Note: the PDK is modified. The flow below ran on ASAP7 with modified .lib files, in which the cells' delays, pin capacitances and power were randomly rescaled. The results are therefore not those of the original ASAP7. The other PDK files (.lef, .gds, wire RC) are unchanged.

File: config.mk
export PLATFORM = asap7
export DESIGN_NAME = alu_seq
export DESIGN_NICKNAME = d
export VERILOG_FILES = /design/src/rtl/alu_seq.sv
export SDC_FILE = /design/constraint.sdc
export NUM_CORES = 1
export LEC_CHECK = 0
export BUFFER_PORTS_ARGS = -buffer_cell BUFx4_ASAP7_75t_R
export CAP_MARGIN = 20
export CORE_ASPECT_RATIO = 1.4
export CORE_UTILIZATION = 40
export CORNER = TC
export DETAILED_ROUTE_END_ITERATION = 7
export MAX_ROUTING_LAYER = M5
export PLACE_DENSITY = 0.67
export SLEW_MARGIN = 20
export SYNTH_ARGS = -nofsm -noshare
export SYNTH_HDL_FRONTEND = slang
export SYNTH_SLANG_ARGS = --single-unit
export TC_NLDM_LIB_FILES = /design/modified/asap7sc7p5t_AO_RVT_TT_nldm_211120.lib /design/modified/asap7sc7p5t_INVBUF_RVT_TT_nldm_220122.lib /design/modified/asap7sc7p5t_OA_RVT_TT_nldm_211120.lib /design/modified/asap7sc7p5t_SIMPLE_RVT_TT_nldm_211120.lib /design/modified/asap7sc7p5t_SEQ_RVT_TT_nldm_220123.lib
File: constraint.sdc
# times in ps, capacitances in fF
create_clock -name clk -period 760 [get_ports clk]
set_clock_uncertainty 5 [all_clocks]
set_input_delay 152 -clock clk [delete_from_list [all_inputs] [get_ports clk]]
set_output_delay 152 -clock clk [all_outputs]
set_load 0.5 [all_outputs]
File: src/rtl/alu_seq.sv
// Multi-operation ALU with start/done handshake and persistent carry/zero/neg/ovf flags.
// Define ALU_MUL_EN to build the iterative shift-add multiplier (opcode 9); otherwise opcode 9 is a NOP.
module alu_seq #(
  parameter int DATA_BITS = 8
) (
  input  logic                 clk,
  input  logic                 reset,
  input  logic                 start,
  input  logic [3:0]           op,
  input  logic [DATA_BITS-1:0] a,
  input  logic [DATA_BITS-1:0] b,
  output logic                 ready,
  output logic                 done,
  output logic [DATA_BITS-1:0] result,
  output logic                 cout,
  output logic                 zero,
  output logic                 neg,
  output logic                 ovf
);
  localparam int W   = DATA_BITS;
  localparam int MSB = W - 1;

  localparam logic [3:0] OP_ADD = 4'd0, OP_SUB = 4'd1, OP_ADC = 4'd2, OP_SBC = 4'd3,
                         OP_AND = 4'd4, OP_OR  = 4'd5, OP_XOR = 4'd6, OP_SHL = 4'd7,
                         OP_SHR = 4'd8;

  logic [W-1:0] result_q, result_d;
  logic         cout_q, cout_d, zero_q, zero_d, neg_q, neg_d, ovf_q, ovf_d, done_q, done_d;

  // Single-cycle datapath
  logic [W-1:0] b_eff, res_n;
  logic [W:0]   sum;
  logic         cin, c_n, v_n, wr;

  always_comb begin
    b_eff = (op == OP_SUB || op == OP_SBC) ? ~b : b;
    case (op)
      OP_ADD:  cin = 1'b0;
      OP_SUB:  cin = 1'b1;
      default: cin = cout_q;
    endcase
    sum   = {1'b0, a} + {1'b0, b_eff} + {{W{1'b0}}, cin};
    wr    = 1'b1;
    res_n = sum[W-1:0];
    c_n   = sum[W];
    v_n   = (a[MSB] == b_eff[MSB]) && (sum[MSB] != a[MSB]);
    case (op)
      OP_ADD, OP_SUB, OP_ADC, OP_SBC: ;
      OP_AND: begin res_n = a & b; c_n = 1'b0; v_n = 1'b0; end
      OP_OR:  begin res_n = a | b; c_n = 1'b0; v_n = 1'b0; end
      OP_XOR: begin res_n = a ^ b; c_n = 1'b0; v_n = 1'b0; end
      OP_SHL: begin res_n = {a[W-2:0], 1'b0}; c_n = a[MSB]; v_n = 1'b0; end
      OP_SHR: begin res_n = {1'b0, a[W-1:1]}; c_n = a[0];   v_n = 1'b0; end
      default: begin wr = 1'b0; res_n = result_q; c_n = cout_q; v_n = ovf_q; end
    endcase
  end

`ifdef ALU_MUL_EN
  localparam int CW = $clog2(W + 1);
  localparam logic [3:0] OP_MUL = 4'd9;
  localparam logic [0:0] S_IDLE = 1'b0, S_MUL = 1'b1;

  logic [0:0]     state_q, state_d;
  logic [CW-1:0]  cnt_q, cnt_d;
  logic [2*W-1:0] acc_q, acc_d, mcand_q, mcand_d, acc_nx;
  logic [W-1:0]   mplier_q, mplier_d;

  assign ready  = (state_q == S_IDLE);
  assign acc_nx = acc_q + (mplier_q[0] ? mcand_q : '0);
`else
  assign ready = 1'b1;
`endif

  always_comb begin
    result_d = result_q;
    cout_d   = cout_q;
    zero_d   = zero_q;
    neg_d    = neg_q;
    ovf_d    = ovf_q;
    done_d   = 1'b0;
`ifdef ALU_MUL_EN
    state_d  = state_q;
    cnt_d    = cnt_q;
    acc_d    = acc_q;
    mcand_d  = mcand_q;
    mplier_d = mplier_q;
    if (state_q == S_IDLE) begin
      if (start && op == OP_MUL) begin
        state_d  = S_MUL;
        cnt_d    = CW'(W);
        acc_d    = '0;
        mcand_d  = {{W{1'b0}}, a};
        mplier_d = b;
      end else if (start) begin
        done_d = 1'b1;
        if (wr) begin
          result_d = res_n;
          cout_d   = c_n;
          ovf_d    = v_n;
          zero_d   = (res_n == '0);
          neg_d    = res_n[MSB];
        end
      end
    end else begin
      // One multiplier bit per cycle; the last iteration writes the outputs directly.
      acc_d    = acc_nx;
      mcand_d  = mcand_q << 1;
      mplier_d = mplier_q >> 1;
      cnt_d    = cnt_q - 1'b1;
      if (cnt_q == CW'(1)) begin
        state_d  = S_IDLE;
        done_d   = 1'b1;
        result_d = acc_nx[W-1:0];
        cout_d   = |acc_nx[2*W-1:W];
        ovf_d    = 1'b0;
        zero_d   = (acc_nx[W-1:0] == '0);
        neg_d    = acc_nx[MSB];
      end
    end
`else
    if (start) begin
      done_d = 1'b1;
      if (wr) begin
        result_d = res_n;
        cout_d   = c_n;
        ovf_d    = v_n;
        zero_d   = (res_n == '0);
        neg_d    = res_n[MSB];
      end
    end
`endif
  end

  always_ff @(posedge clk) begin
    if (reset) begin
      result_q <= '0;
      cout_q   <= 1'b0;
      zero_q   <= 1'b0;
      neg_q    <= 1'b0;
      ovf_q    <= 1'b0;
      done_q   <= 1'b0;
`ifdef ALU_MUL_EN
      state_q  <= S_IDLE;
      cnt_q    <= '0;
      acc_q    <= '0;
      mcand_q  <= '0;
      mplier_q <= '0;
`endif
    end else begin
      result_q <= result_d;
      cout_q   <= cout_d;
      zero_q   <= zero_d;
      neg_q    <= neg_d;
      ovf_q    <= ovf_d;
      done_q   <= done_d;
`ifdef ALU_MUL_EN
      state_q  <= state_d;
      cnt_q    <= cnt_d;
      acc_q    <= acc_d;
      mcand_q  <= mcand_d;
      mplier_q <= mplier_d;
`endif
    end
  end

  assign done   = done_q;
  assign result = result_q;
  assign cout   = cout_q;
  assign zero   = zero_q;
  assign neg    = neg_q;
  assign ovf    = ovf_q;
endmodule
File: asap7_excerpts/config.mk
# Excerpt of asap7/config.mk
# A value set with ?= is a default, which the design's own settings replace.
export DONT_USE_CELLS          = *x1p*_ASAP7* *xp*_ASAP7*
export DONT_USE_CELLS          += SDF* ICG*
export PLACE_DENSITY ?= 0.60
export MIN_ROUTING_LAYER       ?= M2
export MIN_CLK_ROUTING_LAYER   ?= M4
export MAX_ROUTING_LAYER       ?= M7
File: asap7_excerpts/tech.lef
# Excerpt of asap7/lef/asap7_tech_1x_201209.lef
LAYER M2
  TYPE ROUTING ;
  DIRECTION HORIZONTAL ;
  WIDTH 0.018 ;
  PITCH 0.045 0.036 ;
END M2
LAYER M3
  TYPE ROUTING ;
  DIRECTION VERTICAL ;
  PITCH 0.036 ;
  WIDTH 0.018 ;
END M3
LAYER M4
  TYPE ROUTING ;
  DIRECTION HORIZONTAL ;
  PITCH 0.048 ;
  WIDTH 0.024 ;
END M4
LAYER M5
  TYPE ROUTING ;
  DIRECTION VERTICAL ;
  PITCH 0.048 ;
  WIDTH 0.024 ;
END M5
LAYER M6
  TYPE ROUTING ;
  DIRECTION HORIZONTAL ;
  PITCH 0.064 ;
  WIDTH 0.032 ;
END M6
LAYER M7
  TYPE ROUTING ;
  DIRECTION VERTICAL ;
  PITCH 0.064 ;
  WIDTH 0.032 ;
  TYPE ROUTING ;
  DIRECTION VERTICAL ;
END M7
# Excerpt of asap7/lef/asap7sc7p5t_28_R_1x_220121a.lef
SITE asap7sc7p5t
  CLASS CORE ;
  SIZE 0.054 BY 0.270 ;
END asap7sc7p5t
File: asap7_excerpts/setRC.tcl
# Excerpt of asap7/setRC.tcl
# kohm/um and fF/um, for estimates until the routed wires are extracted.
set_layer_rc -layer M2 -resistance 4.62311E-02 -capacitance 1.84542E-01
set_layer_rc -layer M3 -resistance 3.63251E-02 -capacitance 1.53955E-01
set_layer_rc -layer M4 -resistance 2.03083E-02 -capacitance 1.89434E-01
set_layer_rc -layer M5 -resistance 1.93005E-02 -capacitance 1.71593E-01
set_layer_rc -layer M6 -resistance 1.18619E-02 -capacitance 1.76146E-01
set_layer_rc -layer M7 -resistance 1.25311E-02 -capacitance 1.47030E-01
set_wire_rc -signal -resistance 3.23151E-02 -capacitance 1.73323E-01
set_wire_rc -clock -resistance 5.13971E-02 -capacitance 1.44549E-01
File: asap7_excerpts/modified/cells.lib
/* Modified .lib (not the original ASAP7 values) */
/* An excerpt, not the whole library; the values are the modified ones that the flow read. Cells:
   for some kinds of gate, the type with the most total area after synthesis (run 1). Some cells of
   the worst setup path after layout (run 1) are included. Delay tables are given for some arcs of
   that path, cut to the rows and columns near its slews and loads. Where several tables fit an
   arc's edges, the slowest sets its delay; tables that set no delay on this path are left out. The
   other tables are samples, cut to their first index points. All files have the units and
   conditions of the first. Everything else is left out. */
/* /design/modified/asap7sc7p5t_AO_RVT_TT_nldm_211120.lib (modified) */
library (asap7sc7p5t_AO_RVT_TT_nldm_211120) {
  delay_model : table_lookup;
  capacitive_load_unit (1,ff);
  leakage_power_unit : "1pW";
  time_unit : "1ps";
  voltage_unit : "1V";
  nom_voltage : 0.7;
  lu_table_template (delay_template_7x7_x1) {
    variable_1 : input_net_transition;
    variable_2 : total_output_net_capacitance;
  }
  power_lut_template (power_template_7x7_x1) {
    variable_1 : input_transition_time;
    variable_2 : total_output_net_capacitance;
  }
  cell (AO21x1_ASAP7_75t_R) {
    area : 0.08748;
    leakage_power () {
      value : 86.1464;
    }
    pin (Y) {
      direction : output;
      function : "(A1 * A2) + (B)";
      max_capacitance : 46.08;
      internal_power () {
        related_pin : "B";
        when : "(!A1 * !A2)";
        rise_power (power_template_7x7_x1) {
          index_1 ("5, 10");
          index_2 ("0.72, 1.44, 2.88");
          values ( \
            "0.156662, 0.162945, 0.16809", \
            "0.150214, 0.156142, 0.161476" \
          );
        }
      }
    }
    pin (A1) {
      direction : input;
      capacitance : 0.628308;
    }
    pin (A2) {
      direction : input;
      capacitance : 0.644123;
    }
    pin (B) {
      direction : input;
      capacitance : 0.644933;
    }
  }
  cell (AO33x2_ASAP7_75t_R) {
    area : 0.1458;
    pin (Y) {
      direction : output;
      function : "(A1 * A2 * A3) + (B1 * B2 * B3)";
      max_capacitance : 92.16;
      timing () {
        related_pin : "B2";
        timing_sense : positive_unate;
        timing_type : combinational;
        when : "(A1 * A2 * !A3 * B1 * B3)";
        cell_rise (delay_template_7x7_x1) {
          index_1 ("10, 20, 40");
          index_2 ("1.44, 2.88");
          values ( \
            "38.7972, 44.6757", \
            "41.7821, 47.6058", \
            "47.4873, 53.3565" \
          );
        }
      }
    }
    pin (A1) {
      direction : input;
      capacitance : 0.556736;
    }
    pin (A2) {
      direction : input;
      capacitance : 0.484732;
    }
    pin (A3) {
      direction : input;
      capacitance : 0.522246;
    }
    pin (B1) {
      direction : input;
      capacitance : 0.593754;
    }
    pin (B2) {
      direction : input;
      capacitance : 0.528713;
    }
    pin (B3) {
      direction : input;
      capacitance : 0.552608;
    }
  }
}
/* /design/modified/asap7sc7p5t_INVBUF_RVT_TT_nldm_220122.lib (modified) */
library (asap7sc7p5t_INVBUF_RVT_TT_nldm_211120) {
  lu_table_template (delay_template_7x7_x1) {
    variable_1 : input_net_transition;
    variable_2 : total_output_net_capacitance;
  }
  cell (BUFx2_ASAP7_75t_R) {
    area : 0.0729;
    leakage_power () {
      value : 81.8556;
    }
    pin (Y) {
      direction : output;
      function : "A";
      max_capacitance : 92.16;
    }
    pin (A) {
      direction : input;
      capacitance : 0.475508;
    }
  }
  cell (BUFx4_ASAP7_75t_R) {
    area : 0.10206;
    pin (Y) {
      direction : output;
      function : "A";
      max_capacitance : 184.32;
      timing () {
        related_pin : "A";
        timing_sense : positive_unate;
        timing_type : combinational;
        cell_rise (delay_template_7x7_x1) {
          index_1 ("5, 10");
          index_2 ("2.88, 5.76");
          values ( \
            "45.6167, 52.9603", \
            "48.7849, 56.4511" \
          );
        }
      }
    }
    pin (A) {
      direction : input;
      capacitance : 0.479488;
    }
  }
  cell (INVx1_ASAP7_75t_R) {
    area : 0.04374;
    leakage_power () {
      value : 30.1837;
    }
    pin (Y) {
      direction : output;
      function : "!A";
      max_capacitance : 46.08;
      timing () {
        related_pin : "A";
        timing_sense : negative_unate;
        timing_type : combinational;
        cell_fall (delay_template_7x7_x1) {
          index_1 ("20, 40, 80, 160");
          index_2 ("1.44, 2.88, 5.76, 11.52");
          values ( \
            "14.1768, 19.5058, 29.3588, 49.1829", \
            "18.892, 26.0582, 37.1519, 56.8743", \
            "25.141, 35.1884, 49.971, 72.1184", \
            "33.1132, 47.0274, 67.552, 97.657" \
          );
        }
      }
    }
    pin (A) {
      direction : input;
      capacitance : 0.613729;
    }
  }
}
/* /design/modified/asap7sc7p5t_OA_RVT_TT_nldm_211120.lib (modified) */
library (asap7sc7p5t_OA_RVT_TT_nldm_211120) {
  lu_table_template (delay_template_7x7_x1) {
    variable_1 : input_net_transition;
    variable_2 : total_output_net_capacitance;
  }
  cell (OA211x2_ASAP7_75t_R) {
    area : 0.11664;
    pin (Y) {
      direction : output;
      function : "(A1 * B * C) + (A2 * B * C)";
      max_capacitance : 92.16;
      timing () {
        related_pin : "A2";
        timing_sense : positive_unate;
        timing_type : combinational;
        cell_rise (delay_template_7x7_x1) {
          index_1 ("10, 20, 40");
          index_2 ("1.44, 2.88");
          values ( \
            "28.5602, 32.9463", \
            "31.79, 36.2091", \
            "37.7447, 42.1045" \
          );
        }
      }
    }
    pin (A1) {
      direction : input;
      capacitance : 0.507616;
    }
    pin (A2) {
      direction : input;
      capacitance : 0.537584;
    }
    pin (B) {
      direction : input;
      capacitance : 0.409564;
    }
    pin (C) {
      direction : input;
      capacitance : 0.420632;
    }
  }
  cell (OA21x2_ASAP7_75t_R) {
    area : 0.10206;
    leakage_power () {
      value : 83.5763;
    }
    pin (Y) {
      direction : output;
      function : "(A1 * B) + (A2 * B)";
      max_capacitance : 92.16;
    }
    pin (A1) {
      direction : input;
      capacitance : 0.576871;
    }
    pin (A2) {
      direction : input;
      capacitance : 0.608287;
    }
    pin (B) {
      direction : input;
      capacitance : 0.59556;
    }
  }
}
/* /design/modified/asap7sc7p5t_SIMPLE_RVT_TT_nldm_211120.lib (modified) */
library (asap7sc7p5t_SIMPLE_RVT_TT_nldm_211120) {
  lu_table_template (delay_template_7x7_x1) {
    variable_1 : input_net_transition;
    variable_2 : total_output_net_capacitance;
  }
  power_lut_template (power_template_7x7_x1) {
    variable_1 : input_transition_time;
    variable_2 : total_output_net_capacitance;
  }
  cell (AND2x2_ASAP7_75t_R) {
    area : 0.08748;
    leakage_power () {
      value : 55.4208;
    }
    pin (Y) {
      direction : output;
      function : "(A * B)";
      max_capacitance : 92.16;
    }
    pin (A) {
      direction : input;
      capacitance : 0.410827;
    }
    pin (B) {
      direction : input;
      capacitance : 0.447374;
    }
  }
  cell (AND4x1_ASAP7_75t_R) {
    area : 0.10206;
    pin (Y) {
      direction : output;
      function : "(A * B * C * D)";
      max_capacitance : 46.08;
      timing () {
        related_pin : "B";
        timing_sense : positive_unate;
        timing_type : combinational;
        cell_rise (delay_template_7x7_x1) {
          index_1 ("5, 10, 20");
          index_2 ("0.72, 1.44, 2.88");
          values ( \
            "41.4381, 47.622, 57.9472", \
            "43.0153, 49.1647, 59.4978", \
            "46.2439, 52.3785, 62.6968" \
          );
        }
      }
    }
    pin (A) {
      direction : input;
      capacitance : 0.505427;
    }
    pin (B) {
      direction : input;
      capacitance : 0.469643;
    }
    pin (C) {
      direction : input;
      capacitance : 0.466908;
    }
    pin (D) {
      direction : input;
      capacitance : 0.482612;
    }
  }
  cell (FAx1_ASAP7_75t_R) {
    area : 0.20412;
    leakage_power () {
      value : 103.973;
    }
    pin (CON) {
      direction : output;
      function : "(!A * !B) + (!A * !CI) + (!B * !CI)";
      max_capacitance : 46.08;
      timing () {
        related_pin : "CI";
        timing_sense : negative_unate;
        timing_type : combinational;
        when : "(!A * B)";
        cell_rise (delay_template_7x7_x1) {
          index_1 ("20, 40, 80, 160");
          index_2 ("0.72, 1.44, 2.88, 5.76");
          values ( \
            "43.1789, 54.1978, 75.5437, 118.171", \
            "55.1326, 66.5419, 87.8979, 130.256", \
            "71.8845, 87.2544, 112.619, 155.36", \
            "95.0635, 115.104, 149.054, 203.357" \
          );
        }
      }
    }
    pin (SN) {
      direction : output;
      function : "(A * B * !CI) + (A * !B * CI) + (!A * B * CI) + (!A * !B * !CI)";
      max_capacitance : 46.08;
    }
    pin (A) {
      direction : input;
      capacitance : 1.69907;
    }
    pin (B) {
      direction : input;
      capacitance : 1.85694;
    }
    pin (CI) {
      direction : input;
      capacitance : 1.38985;
    }
  }
  cell (NAND2x1_ASAP7_75t_R) {
    area : 0.08748;
    leakage_power () {
      value : 60.2154;
    }
    pin (Y) {
      direction : output;
      function : "(!A) + (!B)";
      max_capacitance : 46.08;
      timing () {
        related_pin : "B";
        timing_sense : negative_unate;
        timing_type : combinational;
        cell_rise (delay_template_7x7_x1) {
          index_1 ("10, 20, 40");
          index_2 ("0.72, 1.44");
          values ( \
            "15.4462, 20.0163", \
            "20.2288, 25.5054", \
            "27.0194, 34.2187" \
          );
        }
      }
    }
    pin (A) {
      direction : input;
      capacitance : 1.02979;
    }
    pin (B) {
      direction : input;
      capacitance : 1.02994;
    }
  }
  cell (NOR2x1_ASAP7_75t_R) {
    area : 0.08748;
    leakage_power () {
      value : 64.8296;
    }
    pin (Y) {
      direction : output;
      function : "(!A * !B)";
      max_capacitance : 46.08;
    }
    pin (A) {
      direction : input;
      capacitance : 0.821115;
    }
    pin (B) {
      direction : input;
      capacitance : 0.834088;
    }
  }
  cell (NOR2x2_ASAP7_75t_R) {
    area : 0.1458;
    pin (Y) {
      direction : output;
      function : "(!A * !B)";
      max_capacitance : 92.16;
      timing () {
        related_pin : "A";
        timing_sense : negative_unate;
        timing_type : combinational;
        cell_fall (delay_template_7x7_x1) {
          index_1 ("20, 40");
          index_2 ("2.88, 5.76");
          values ( \
            "19.0542, 24.6679", \
            "25.4159, 32.4728" \
          );
        }
      }
    }
    pin (A) {
      direction : input;
      capacitance : 1.58325;
    }
    pin (B) {
      direction : input;
      capacitance : 1.68168;
    }
  }
  cell (OR3x1_ASAP7_75t_R) {
    area : 0.08748;
    leakage_power () {
      value : 45.4418;
    }
    pin (Y) {
      direction : output;
      function : "(A) + (B) + (C)";
      max_capacitance : 46.08;
      timing () {
        related_pin : "A";
        timing_sense : positive_unate;
        timing_type : combinational;
        cell_rise (delay_template_7x7_x1) {
          index_1 ("5, 10");
          index_2 ("0.72, 1.44");
          values ( \
            "21.8197, 26.8386", \
            "24.5679, 29.5772" \
          );
        }
      }
    }
    pin (A) {
      direction : input;
      capacitance : 0.461377;
    }
    pin (B) {
      direction : input;
      capacitance : 0.431388;
    }
    pin (C) {
      direction : input;
      capacitance : 0.431611;
    }
  }
  cell (TIEHIx1_ASAP7_75t_R) {
    area : 0.04374;
    leakage_power () {
      value : 0.640088;
    }
    pin (H) {
      direction : output;
      function : "1";
    }
  }
  cell (XNOR2x2_ASAP7_75t_R) {
    area : 0.16038;
    leakage_power () {
      value : 96.9802;
    }
    pin (Y) {
      direction : output;
      function : "(A * B) + (!A * !B)";
      max_capacitance : 92.16;
      timing () {
        related_pin : "B";
        timing_sense : negative_unate;
        timing_type : combinational;
        when : "!A";
        cell_rise (delay_template_7x7_x1) {
          index_1 ("10, 20, 40");
          index_2 ("1.44, 2.88");
          values ( \
            "54.4194, 60.4226", \
            "59.8816, 65.9301", \
            "68.9343, 74.9773" \
          );
        }
      }
      internal_power () {
        related_pin : "B";
        when : "!A";
        rise_power (power_template_7x7_x1) {
          index_1 ("5, 10, 20");
          index_2 ("1.44, 2.88, 5.76");
          values ( \
            "0.563145, 0.572158, 0.581016", \
            "0.558592, 0.567232, 0.575765", \
            "0.551887, 0.560527, 0.569546" \
          );
        }
      }
    }
    pin (A) {
      direction : input;
      capacitance : 0.748944;
    }
    pin (B) {
      direction : input;
      capacitance : 0.724068;
    }
  }
}
/* /design/modified/asap7sc7p5t_SEQ_RVT_TT_nldm_220123.lib (modified) */
library (asap7sc7p5t_SEQ_RVT_TT_nldm_220123) {
  lu_table_template (delay_template_7x7) {
    variable_1 : input_net_transition;
    variable_2 : total_output_net_capacitance;
  }
  power_lut_template (passive_power_template_7x1) {
    variable_1 : input_transition_time;
  }
  cell (DFFHQNx1_ASAP7_75t_R) {
    area : 0.2916;
    leakage_power () {
      value : 87.3001;
    }
    pin (QN) {
      direction : output;
      function : "IQN";
      max_capacitance : 46.08;
      timing () {
        related_pin : "CLK";
        timing_sense : non_unate;
        timing_type : rising_edge;
        cell_rise (delay_template_7x7) {
          index_1 ("5, 10");
          index_2 ("0.72, 1.44");
          values ( \
            "84.8629, 93.6829", \
            "87.9865, 96.8164" \
          );
        }
      }
    }
    pin (CLK) {
      direction : input;
      capacitance : 0.545946;
      internal_power () {
        when : "(!D * !QN)";
        fall_power (passive_power_template_7x1) {
          index_1 ("5, 10");
          values ( \
            "0.487761, 0.484844" \
          );
        }
      }
    }
    pin (D) {
      direction : input;
      capacitance : 0.642645;
    }
    ff (IQN,IQNN) {
      clocked_on : "CLK";
      next_state : "!D";
    }
  }
}
(results with the modified .lib)
* Cells and area after synthesis (run 1), for the excerpt's cell types
Instances and area:
- DFFHQNx1 | number 12, area 3.499 um2
- XNOR2x2 | number 14, area 2.245 um2
- AO21x1 | number 25, area 2.187 um2
- OA21x2 | number 18, area 1.837 um2
- OA211x2 | number 14, area 1.633 um2
- NAND2x1 | number 18, area 1.575 um2
- INVx1 | number 29, area 1.268 um2
- BUFx2 | number 16, area 1.166 um2
- AND2x2 | number 10, area 0.875 um2
- OR3x1 | number 7, area 0.612 um2
- AND4x1 | number 4, area 0.408 um2
- FAx1 | number 2, area 0.408 um2
- NOR2x1 | number 3, area 0.262 um2
- AO33x2 | number 1, area 0.146 um2
- NOR2x2 | number 1, area 0.146 um2
- TIEHIx1 | number 1, area 0.044 um2
- types not in the excerpt (23) | number 65, area 8.908 um2
- total | number 240, area 27.221 um2

* Worst setup path after layout (run 1), arc by arc
With extracted wires. A load is pins plus wire; the timer also models wire resistance, so a delay can differ from the table's value at that load.
Start of the path: path kind in2reg, arrival at the input port 152.0 ps
Arc by arc:
- BUFx4 | pins A->Y, transitions rise->rise, wire delay to the input 0.0 ps, input slew 0.1 ps, load capacitance 3.87 fF, cell delay 44.7 ps, output arrival 196.7 ps
- NOR2x2 | pins A->Y, transitions rise->fall, wire delay to the input 0.8 ps, input slew 30.5 ps, load capacitance 3.46 fF, cell delay 23.6 ps, output arrival 221.1 ps
- NAND2x1 | pins B->Y, transitions fall->rise, wire delay to the input 0.2 ps, input slew 24.9 ps, load capacitance 1.35 fF, cell delay 26.9 ps, output arrival 248.3 ps
- XNOR2x2 | pins B->Y, transitions rise->fall, wire delay to the input 0.1 ps, input slew 33.1 ps, load capacitance 1.95 fF, cell delay 77.0 ps, output arrival 325.3 ps
- FAx1 | pins B->CON, transitions fall->rise, wire delay to the input 0.1 ps, input slew 25.3 ps, load capacitance 0.68 fF, cell delay 49.5 ps, output arrival 374.9 ps
- INVx1 | pins A->Y, transitions rise->fall, wire delay to the input 0.0 ps, input slew 67.4 ps, load capacitance 3.67 fF, cell delay 36.0 ps, output arrival 410.9 ps
- FAx1 | pins CI->CON, transitions fall->rise, wire delay to the input 0.2 ps, input slew 43.1 ps, load capacitance 1.49 fF, cell delay 68.8 ps, output arrival 479.9 ps
- XNOR2x2 | pins B->Y, transitions rise->fall, wire delay to the input 0.1 ps, input slew 93.6 ps, load capacitance 0.78 fF, cell delay 86.9 ps, output arrival 566.9 ps
- XNOR2x2 | pins B->Y, transitions fall->rise, wire delay to the input 0.1 ps, input slew 19.5 ps, load capacitance 0.58 fF, cell delay 56.0 ps, output arrival 623.0 ps
- OA211x2 | pins A2->Y, transitions rise->rise, wire delay to the input 0.0 ps, input slew 16.9 ps, load capacitance 1.13 fF, cell delay 29.8 ps, output arrival 652.8 ps
- AND4x1 | pins B->Y, transitions rise->rise, wire delay to the input 0.1 ps, input slew 14.3 ps, load capacitance 0.60 fF, cell delay 43.4 ps, output arrival 696.3 ps
- AND4x1 | pins D->Y, transitions rise->rise, wire delay to the input 0.1 ps, input slew 21.1 ps, load capacitance 0.60 fF, cell delay 46.6 ps, output arrival 743.0 ps
- AO33x2 | pins B2->Y, transitions rise->rise, wire delay to the input 0.0 ps, input slew 20.9 ps, load capacitance 0.67 fF, cell delay 38.9 ps, output arrival 781.9 ps
End of the path: arrival time 782.0 ps, data required time 817.4 ps, slack 35.4 ps

(results with the modified .lib)
==> results of run 1 <==
synth_stat cells, types with 2 or more instances:
cell type	number
XNOR2x1	3
AOI211x1	6
AOI221x1	2
OR2x2	4
AND4x1	4
XNOR2x2	14
OA21x2	18
AOI21x1	5
AO21x1	25
AO32x1	8
AND2x2	10
AND3x1	7
XOR2x2	2
AO221x1	8
OR4x1	3
INVx1	29
NOR2x1	3
BUFx2	16
BUFx4f	2
OR2x6	2
FAx1	2
OA211x2	14
NAND2x1	18
DFFHQNx1	12
OR3x1	7
MAJx2	3
power breakdown:
part | switching, mW | total (mW) | internal, mW | leakage [nW]
sequential | 0.000635 | 0.0177 | 0.0171 | 1.02
clock | 0.00687 | 0.0178 | 0.0109 | 0.307
combinational | 0.0219 | 0.0536 | 0.0317 | 13.5
worst max-delay path, stage by stage:
cell and delay (ps):
BUFx4 45, NOR2x2 24, NAND2x1 27, XNOR2x2 77
FAx1 50, INVx1 36, FAx1 69, XNOR2x2 87
XNOR2x2 56, OA211x2 30, AND4x1 43, AND4x1 47
AO33x2 39
area by class of cell:
class / count / area (um^2)
clock buffers: 4 / 0.423
fillers: 387 / 32.1
inverters: 29 / 1.27
multi-input cells: 177 / 20.5
flip-flops and latches: 12 / 3.50
well taps: 70 / 2.04
tie cells: 1 / 0.0437
repair buffers: 56 / 5.47
per-stage QoR:
| step | cells | hold slack, ps | util, % | worst slack [ps] |
|---|---|---|---|---|
| 3_3_place_gp | 345 | 99.5 | 50.3 | -62.5 |
| 6_report | 349 | 86.4 | 50.9 | 35.4 |
| 5_1_grt | 349 | 83.0 | 50.9 | 16.6 |
| 4_1_cts | 349 | 85.7 | 50.9 | 34.0 |
| 2_1_floorplan | 240 | 95.8 | - | -47.1 |
| 3_5_place_dp | 345 | 102 | 50.3 | -66.5 |
cells by family after synthesis:
| kind of cell | after synthesis |
|---|---|
| xor+xnor | 19 |
| other cells | 1 |
| flops | 12 |
| buf+inv | 50 |
| compound gates | 93 |
| fa+ha+maj | 5 |
| simple gates | 60 |
layer usage:
layer	track usage [%]	vias up	part of all wire, %
M7	-	-	0
M6	-	0	0
M5	1.78	0	3.4
M3	17.9	91	57
M4	0.918	24	5.3
M2	14.9	1246	34
M1	-	926	-
layout by cell type (no fill, tap or decap), types with 4 or more instances in the layout:
master     n
BUFx4     35
INVx1     29
AO21x1    25
BUFx3     20
NAND2x1   18
OA21x2    18
XNOR2x2   14
OA211x2   14
DFFHQNx1  12
AND2x2    10
AO221x1    8
AO32x1     8
OR3x1      7
AND3x1     7
AOI211x1   6
AOI21x1    5
OR2x2      4
AND4x1     4
flip-flops by register name, summed over array words and instances, names as in the netlist:
name and count:
done 1, ovf 1, cout 1, zero 1, result 8
path summary, 6_finish.rpt:
check / start / depth (start not counted) / to / slack (ps)
hold / removal: reset / 2 / result[3] / 86
setup / recovery: op[3] / 13 / zero / 35
setup reg to reg: cout / 12 / zero / 105
hold reg to reg: result[2] / 1 / result[2] / 101
==> results.cfg, run 1 <==
[synth]
yosysUniqueCellTypes = 39
synth-xor-area-share_pct = 11.4
synthCells = 240
synthArstFlopShare_pct = 0
avgSynthCellArea_um2 = 0.113
synthAdderAreaFrac_pct = 2.95
yosys.area_share.simple_pct = 20.7
synth_compound_area_share_pct = 40.3
synth-seq-cells = 12
ys_seq_area_share_pct = 12.9
yosysTopAreaCell = DFFHQNx1
syn_nets = 265
synth_flop_cell = DFFHQNx1
ys_warn_count = 1
synth_area_um2 = 27.2
yosys.area.top_type_share_pct = 12.9
synth_comb_area_leader = compound AO/OA/AOI/OAI gates
synthTopCellsByArea = DFFHQNx1, XNOR2x2, AO21x1

[final_layout]
nNetsFinal = 305
area_growth_pct = 22.2
diodes = 0
layout-drive-gt1-share_pct = 47.7
final_area_um2 = 33.3

[grt]
first_global_vias = 2280
grtUsageTotal_pct = 9.77
grt_pass1_wl_um = 1030
grt_overflow_total = 0
grt_max_degree = 14

[min_path]
hold_path_class = in -> reg

[routing]
wl_per_cell_um = 1.78
drtAntennaViolNets = 0
drc = 0
wl_m4_um = 33
routed_wl_um = 621
route.m3.wl_um = 351
drt-m2-wl_um = 214
dr.pass1.iters = 4
vias = 2287
drtIter0Drc = 53
via_per_inst = 6.55

[place]
placed_area_um2 = 32.8
gp_congestion = 0.542
hpwl_um = 523
numPortBuffers = 35

[clock_tree]
ctsLongestPathBuffers = 2
clock-sinks = 12
clkLatencyLatePin_ps = 86
cts_buffers = 3
cts_setup_buffers = 0
tritoncts = built
cts_hold_buf = 0
clk_pin_slew_worst_paths_ps = 48
post_cts_resized = 0
clockRootBuffer = BUFx2
h-tree-depth = 1

[floorplan]
io_pins = 37
core_region_area_um2 = 65.3
initial_core_util_pct = 41.7
rows = 35
dieArea_um2 = 105
die_w_um = 8.97
chipHeight_um = 11.8

[pwr]
power_density_mw_per_mm2 = 2680
p_leak_nw = 14.8
total_power_mw = 0.0891
ir_drop_mv = 0.416

[status]
status = complete, no violations

[timing]
setup_violations = 0
finalSetupTns_ps = 0
hold_violations = 0
rsz0062_at_grt = no
max_freq_mhz = 1380
fin_crit_ps = 725
finalCritPeriodShare_pct = 95.3
maxSlewHeadroom_pct = 70.3
worstMarginPinSlew_ps = 94.9
drv_slew = 0

[setup_path]
cp.required_ps = 817
critPathLaunchType = input port
endpoint_kind = flip-flop
arrival_ps = 782
crit_type = in -> reg
cp_max_fo = 4

[run]
max-cap-violations = 0
(Power assumes the default switching activity.)
==> run 2: changes to the inputs <==
--- a/config.mk
+++ b/config.mk
@@ -13,8 +13,10 @@
 export DETAILED_ROUTE_END_ITERATION = 7
 export MAX_ROUTING_LAYER = M5
 export PLACE_DENSITY = 0.67
+export REMOVE_ABC_BUFFERS = 1
 export SLEW_MARGIN = 20
 export SYNTH_ARGS = -nofsm -noshare
 export SYNTH_HDL_FRONTEND = slang
 export SYNTH_SLANG_ARGS = --single-unit
 export TC_NLDM_LIB_FILES = /design/modified/asap7sc7p5t_AO_RVT_TT_nldm_211120.lib /design/modified/asap7sc7p5t_INVBUF_RVT_TT_nldm_220122.lib /design/modified/asap7sc7p5t_OA_RVT_TT_nldm_211120.lib /design/modified/asap7sc7p5t_SIMPLE_RVT_TT_nldm_211120.lib /design/modified/asap7sc7p5t_SEQ_RVT_TT_nldm_220123.lib
+export TNS_END_PERCENT = 5
(results with the modified .lib)
==> run 2 against run 1 <==
Critical endpoint unchanged. Highest routed layer unchanged. Register-to-register slack worse by 2 ps. Total power up 0.54%. Sequential power about the same. Final area up 1.1%. Critical path depth up 2. Largest power group unchanged.
==> results.cfg, run 2 (synthesized netlist as in run 1, its figures left out) <==
[place]
hpwl_um = 528
place_ws_ps = -64.0
placed_area_um2 = 33.2
numPortBuffers = 35
gp_congestion = 0.562

[setup_path]
endpoint_kind = flip-flop
cp_max_fo = 4
r2r_end = zero
max_stage_delay_ps = 77
path_delay_family = compound AO/OA/AOI/OAI gates
critPathLaunchType = input port
arrival_ps = 779
rr_worst_depth = 14
rrSetupSlack_ps = 103
crit_type = in -> reg
crit-reg2reg-launch = cout
crit_path_cell_trace = BUFx4, NOR2x2, NAND2x1, XNOR2x2, FAx1, INVx1, FAx1, INVx1, OA211x2, AO221x1, OA211x2, OR2x6, XNOR2x1, AOI21x1, AO33x2
critical_path_buf_inv_count = 3
cp.required_ps = 819
slowest_stage = XNOR2x2

[floorplan]
die_w_um = 8.97
chipHeight_um = 11.8
initial_core_util_pct = 41.7
rows = 35
dieArea_um2 = 105
core_region_area_um2 = 65.3
io_pins = 37

[routing]
wl_per_cell_um = 1.78
dr.pass1.iters = 4
vias = 2342
routed_wl_um = 627
drc = 0
drtIter0Drc = 83
drtAntennaViolNets = 0
via_per_inst = 6.63

[grt]
grtUsageTotal_pct = 9.66
first_global_vias = 2267
grt_pass1_wl_um = 1020
grt_max_degree = 14
grt_overflow_total = 0

[final_layout]
final_common_cell = BUFx4
fin_util_pct = 51.5
layout-drive-gt1-share_pct = 48.4
nNetsFinal = 309
area_growth_pct = 23.5
largest_reg_flops = 8
final_cell_mix = BUFx4, INVx1, AO21x1
diodes = 0
final_area_um2 = 33.6

[clock_tree]
cts_buffers = 3
ctsLongestPathBuffers = 2
post_cts_resized = 0
clockRootBuffer = BUFx2
clock-sinks = 12
cts_hold_buf = 0
h-tree-depth = 1
cts_setup_buffers = 0
clkLatencyLatePin_ps = 87
tritoncts = built
clk_pin_slew_worst_paths_ps = 51

[timing]
maxSlewHeadroom_pct = 69.7
finalSetupTns_ps = 0
layout_setup_ws_ps = 39.7
drv_slew = 0
worstMarginPinSlew_ps = 97.0
max_freq_mhz = 1390
finalCritPeriodShare_pct = 94.8
setup_violations = 0
rsz0062_at_grt = no
hold_violations = 0
fin_crit_ps = 720

[min_path]
hold_path_class = in -> reg
min_from = reset
holdPathEnd = result[6]
hold_path_depth = 2

[pwr]
clockPowerShare_pct = 20.1
intPower_mw = 0.0600
p_switching_mw = 0.0296
p_seq_share_pct = 19.8
total_power_mw = 0.0896
switching_share_pct = 33.0
ir_drop_mv = 0.444
p_leak_nw = 15.1
power_density_mw_per_mm2 = 2670
comb_power_share_pct = 60.1

[status]
status = complete, no violations

[run]
max-cap-violations = 0
==> run 2: changes by cell type in the layout (fill, tap and decap cells not counted), sizes merged <==
cell	change
BUF	+4
==> run 2: cell type report <==
cell class              count  area, um^2
clock buffers               4       0.423
fillers                   360        31.7
inverters                  29        1.27
multi-input cells         177        20.5
flip-flops and latches     12        3.50
well taps                  70        2.04
tie cells                   1      0.0437
repair buffers             60        5.82
==> run 2: stage by stage <==
stage	hold WS, ps	std cells
after detailed placement	101	349
after global routing	84.4	353
after CTS	86.7	353
after global placement	99.3	349
after floorplan	94.2	219
final	85.6	353
==> run 2: how the worst max path moves through the flow <==
stage          start  endpoint  slack (ps)  depth (start not counted)
6_report       op[3]      zero          40                         15
5_1_grt        op[3]      zero          21                         15
4_1_cts        op[3]      zero          36                         15
3_5_place_dp   op[3]      zero         -64                         15
3_3_place_gp   op[3]      zero         -62                         15
2_1_floorplan  op[3]      zero         -42                         12
==> run 2: power groups by stage <==
stage,Sequential (mW),Clock [mW],Combinational [mW]
finish,0.0177,0.0180,0.0539
floorplan,0.0183,0,0.0367
global placement,0.0184,0,0.0537
global route,0.0178,0.0186,0.0561
CTS,0.0177,0.0178,0.0539
detailed placement,0.0184,0,0.0539
==> run 2: routing by layer <==
metal  share of wire (%)  GRT usage (%)  routed length, um  vias to the layer above
M4                   5.3          0.758                 33                       16
M2                    37           15.4                231                     1296
M7                     0              -                  0                        -
M3                    56           17.4                349                       97
M5                   2.1           1.66                 13                        0
M6                     0              -                  0                        0
M1                     -              -                  -                      933
==> run 3: changes to the inputs <==
--- a/config.mk
+++ b/config.mk
@@ -5,14 +5,16 @@
 export SDC_FILE = /design/constraint.sdc
 export NUM_CORES = 1
 export LEC_CHECK = 0
-export BUFFER_PORTS_ARGS = -buffer_cell BUFx4_ASAP7_75t_R
+export BUFFER_PORTS_ARGS = -buffer_cell BUFx2_ASAP7_75t_R
 export CAP_MARGIN = 20
+export CELL_PAD_IN_SITES_DETAIL_PLACEMENT = 1
+export CELL_PAD_IN_SITES_GLOBAL_PLACEMENT = 1
 export CORE_ASPECT_RATIO = 1.4
 export CORE_UTILIZATION = 40
 export CORNER = TC
 export DETAILED_ROUTE_END_ITERATION = 7
 export MAX_ROUTING_LAYER = M5
-export PLACE_DENSITY = 0.67
+export PLACE_DENSITY = 0.82
 export REMOVE_ABC_BUFFERS = 1
 export SLEW_MARGIN = 20
 export SYNTH_ARGS = -nofsm -noshare
==> constraint.sdc (replaced) <==
# times in ps, capacitances in fF
create_clock -name clk -period 760 [get_ports clk]
set_clock_uncertainty 5 [all_clocks]
set_input_delay 114 -clock clk [delete_from_list [all_inputs] [get_ports clk]]
set_output_delay 114 -clock clk [all_outputs]
set_load 0.5 [all_outputs]
(results with the modified .lib)
==> run 3 against run 2 <==
Non-clock buffer count down 6. Via count up 0.17%. Wire length up 7.7%. Sequential power about the same.
==> results.cfg, run 3 (synthesized netlist as in run 1, its figures left out) <==
[pwr]
power_density_mw_per_mm2 = 2710
total_power_mw = 0.0869
ir_drop_mv = 0.480
p_leak_nw = 13.4

[clock_tree]
tritoncts = built
ctsLongestPathBuffers = 2
h-tree-depth = 1
clock-sinks = 12
cts_buffers = 3
clkLatencyLatePin_ps = 85
post_cts_resized = 0
clockRootBuffer = BUFx2
cts_hold_buf = 0
clk_pin_slew_worst_paths_ps = 50
cts_setup_buffers = 0

[setup_path]
critPathLaunchType = input port
crit_path_cell_trace = BUFx2, NOR2x2, NAND2x1, XNOR2x2, FAx1, INVx1, BUFx3, OA21x2, AO221x1, MAJx2, AOI211x1, XNOR2x1, AOI221x1, AND4x1, AO33x2
r2r_end = zero
crit_type = in -> reg
rrSetupSlack_ps = 90
cp.required_ps = 816
arrival_ps = 744
slowest_stage = XNOR2x2
cp_max_fo = 3
crit-reg2reg-launch = cout
rr_worst_depth = 14
endpoint_kind = flip-flop
max_stage_delay_ps = 77

[run]
max-cap-violations = 0

[timing]
fin_crit_ps = 688
maxSlewHeadroom_pct = 68.1
hold_violations = 0
finalCritPeriodShare_pct = 90.6
finalSetupTns_ps = 0
setup_violations = 0
max_freq_mhz = 1450
worstMarginPinSlew_ps = 102
rsz0062_at_grt = no
drv_slew = 0

[routing]
drc = 0
wl_per_cell_um = 1.95
vias = 2346
routed_wl_um = 675
via_per_inst = 6.76
drtIter0Drc = 89
drtAntennaViolNets = 0
dr.pass1.iters = 2

[floorplan]
chipHeight_um = 11.8
io_pins = 37
die_w_um = 8.97
dieArea_um2 = 105
core_region_area_um2 = 65.3
rows = 35
initial_core_util_pct = 41.7

[min_path]
hold_path_depth = 2
holdPathEnd = result[2]
min_from = reset
hold_path_class = in -> reg

[final_layout]
layout-drive-gt1-share_pct = 47.3
layout.cells.non_filler = 347
area_growth_pct = 17.8
largest_reg_flops = 8
diodes = 0
final_common_cell = BUFx2
final_cell_mix = BUFx2, INVx1, AO21x1
final_area_um2 = 32.1
nNetsFinal = 303

[place]
dp.cells = 343
hpwl_um = 565
gp_congestion = 0.580
numPortBuffers = 35
placed_area_um2 = 31.6

[grt]
grtUsageTotal_pct = 10.4
grt_max_degree = 19
grt_pass1_wl_um = 1100
grt_overflow_total = 0
first_global_vias = 2305

[status]
status = complete, no violations
==> run 3: cell count changes in the layout (fill, tap and decap cells not counted), sizes merged <==
cell  change
BUF       -6
==> run 3: critical path, delay by kind of cell <==
family,cells,cell delay (ps)
AOI/OAI and AO/OA,5,168
xor gates and xnor gates,2,109
adders and majority gates,2,120
buffers and inverters,3,131
and+or+nand+nor,3,99
==> run 3: how the worst max path moves through the flow <==
stage,from,end,slack (ps),depth (start not counted)
finish,op[2],zero,72,15
global route,op[2],zero,58,15
CTS,op[2],zero,71,15
detailed placement,op[3],zero,-28,15
global placement,op[2],zero,-15,15
floorplan,op[3],zero,-4,12
==> run 3: power breakdown <==
part	internal (mW)	switching, mW	leakage, nW	total [mW]
logic	0.0292	0.0222	12.1	0.0514
clock network	0.0109	0.00687	0.307	0.0178
registers	0.0171	0.000633	1.02	0.0177
total	0.0572	0.0297	13.4	0.0869
==> run 3: area by class of cell <==
cell class	instances	area, um^2
Clock buffer	4	0.423
Fill cell	505	33.3
Multi-Input combinational cell	177	20.5
Timing Repair Buffer	54	4.27
Sequential cell	12	3.50
Tap cell	70	2.04
Inverter	29	1.27
Tie cell	1	0.0437
==> run 3: stage by stage <==
step | hold slack [ps] | setup WS, ps | utilization, %
after floorplan | 94.2 | -3.85 | -
after global placement | 99.5 | -14.8 | 48.4
after detailed placement | 100 | -28.1 | 48.4
after CTS | 48.9 | 71.3 | 49.1
after global routing | 47.0 | 58.1 | 49.1
final | 48.6 | 71.7 | 49.1
==> run 3: metal layers <==
layer / wire (um) / vias up / GRT usage (%)
M7: 0 / - / -
M6: 0 / 0 / -
M5: 18 / 0 / 1.70
M4: 47 / 20 / 1.08
M3: 381 / 113 / 19.7
M2: 227 / 1291 / 15.4
M1: - / 922 / -
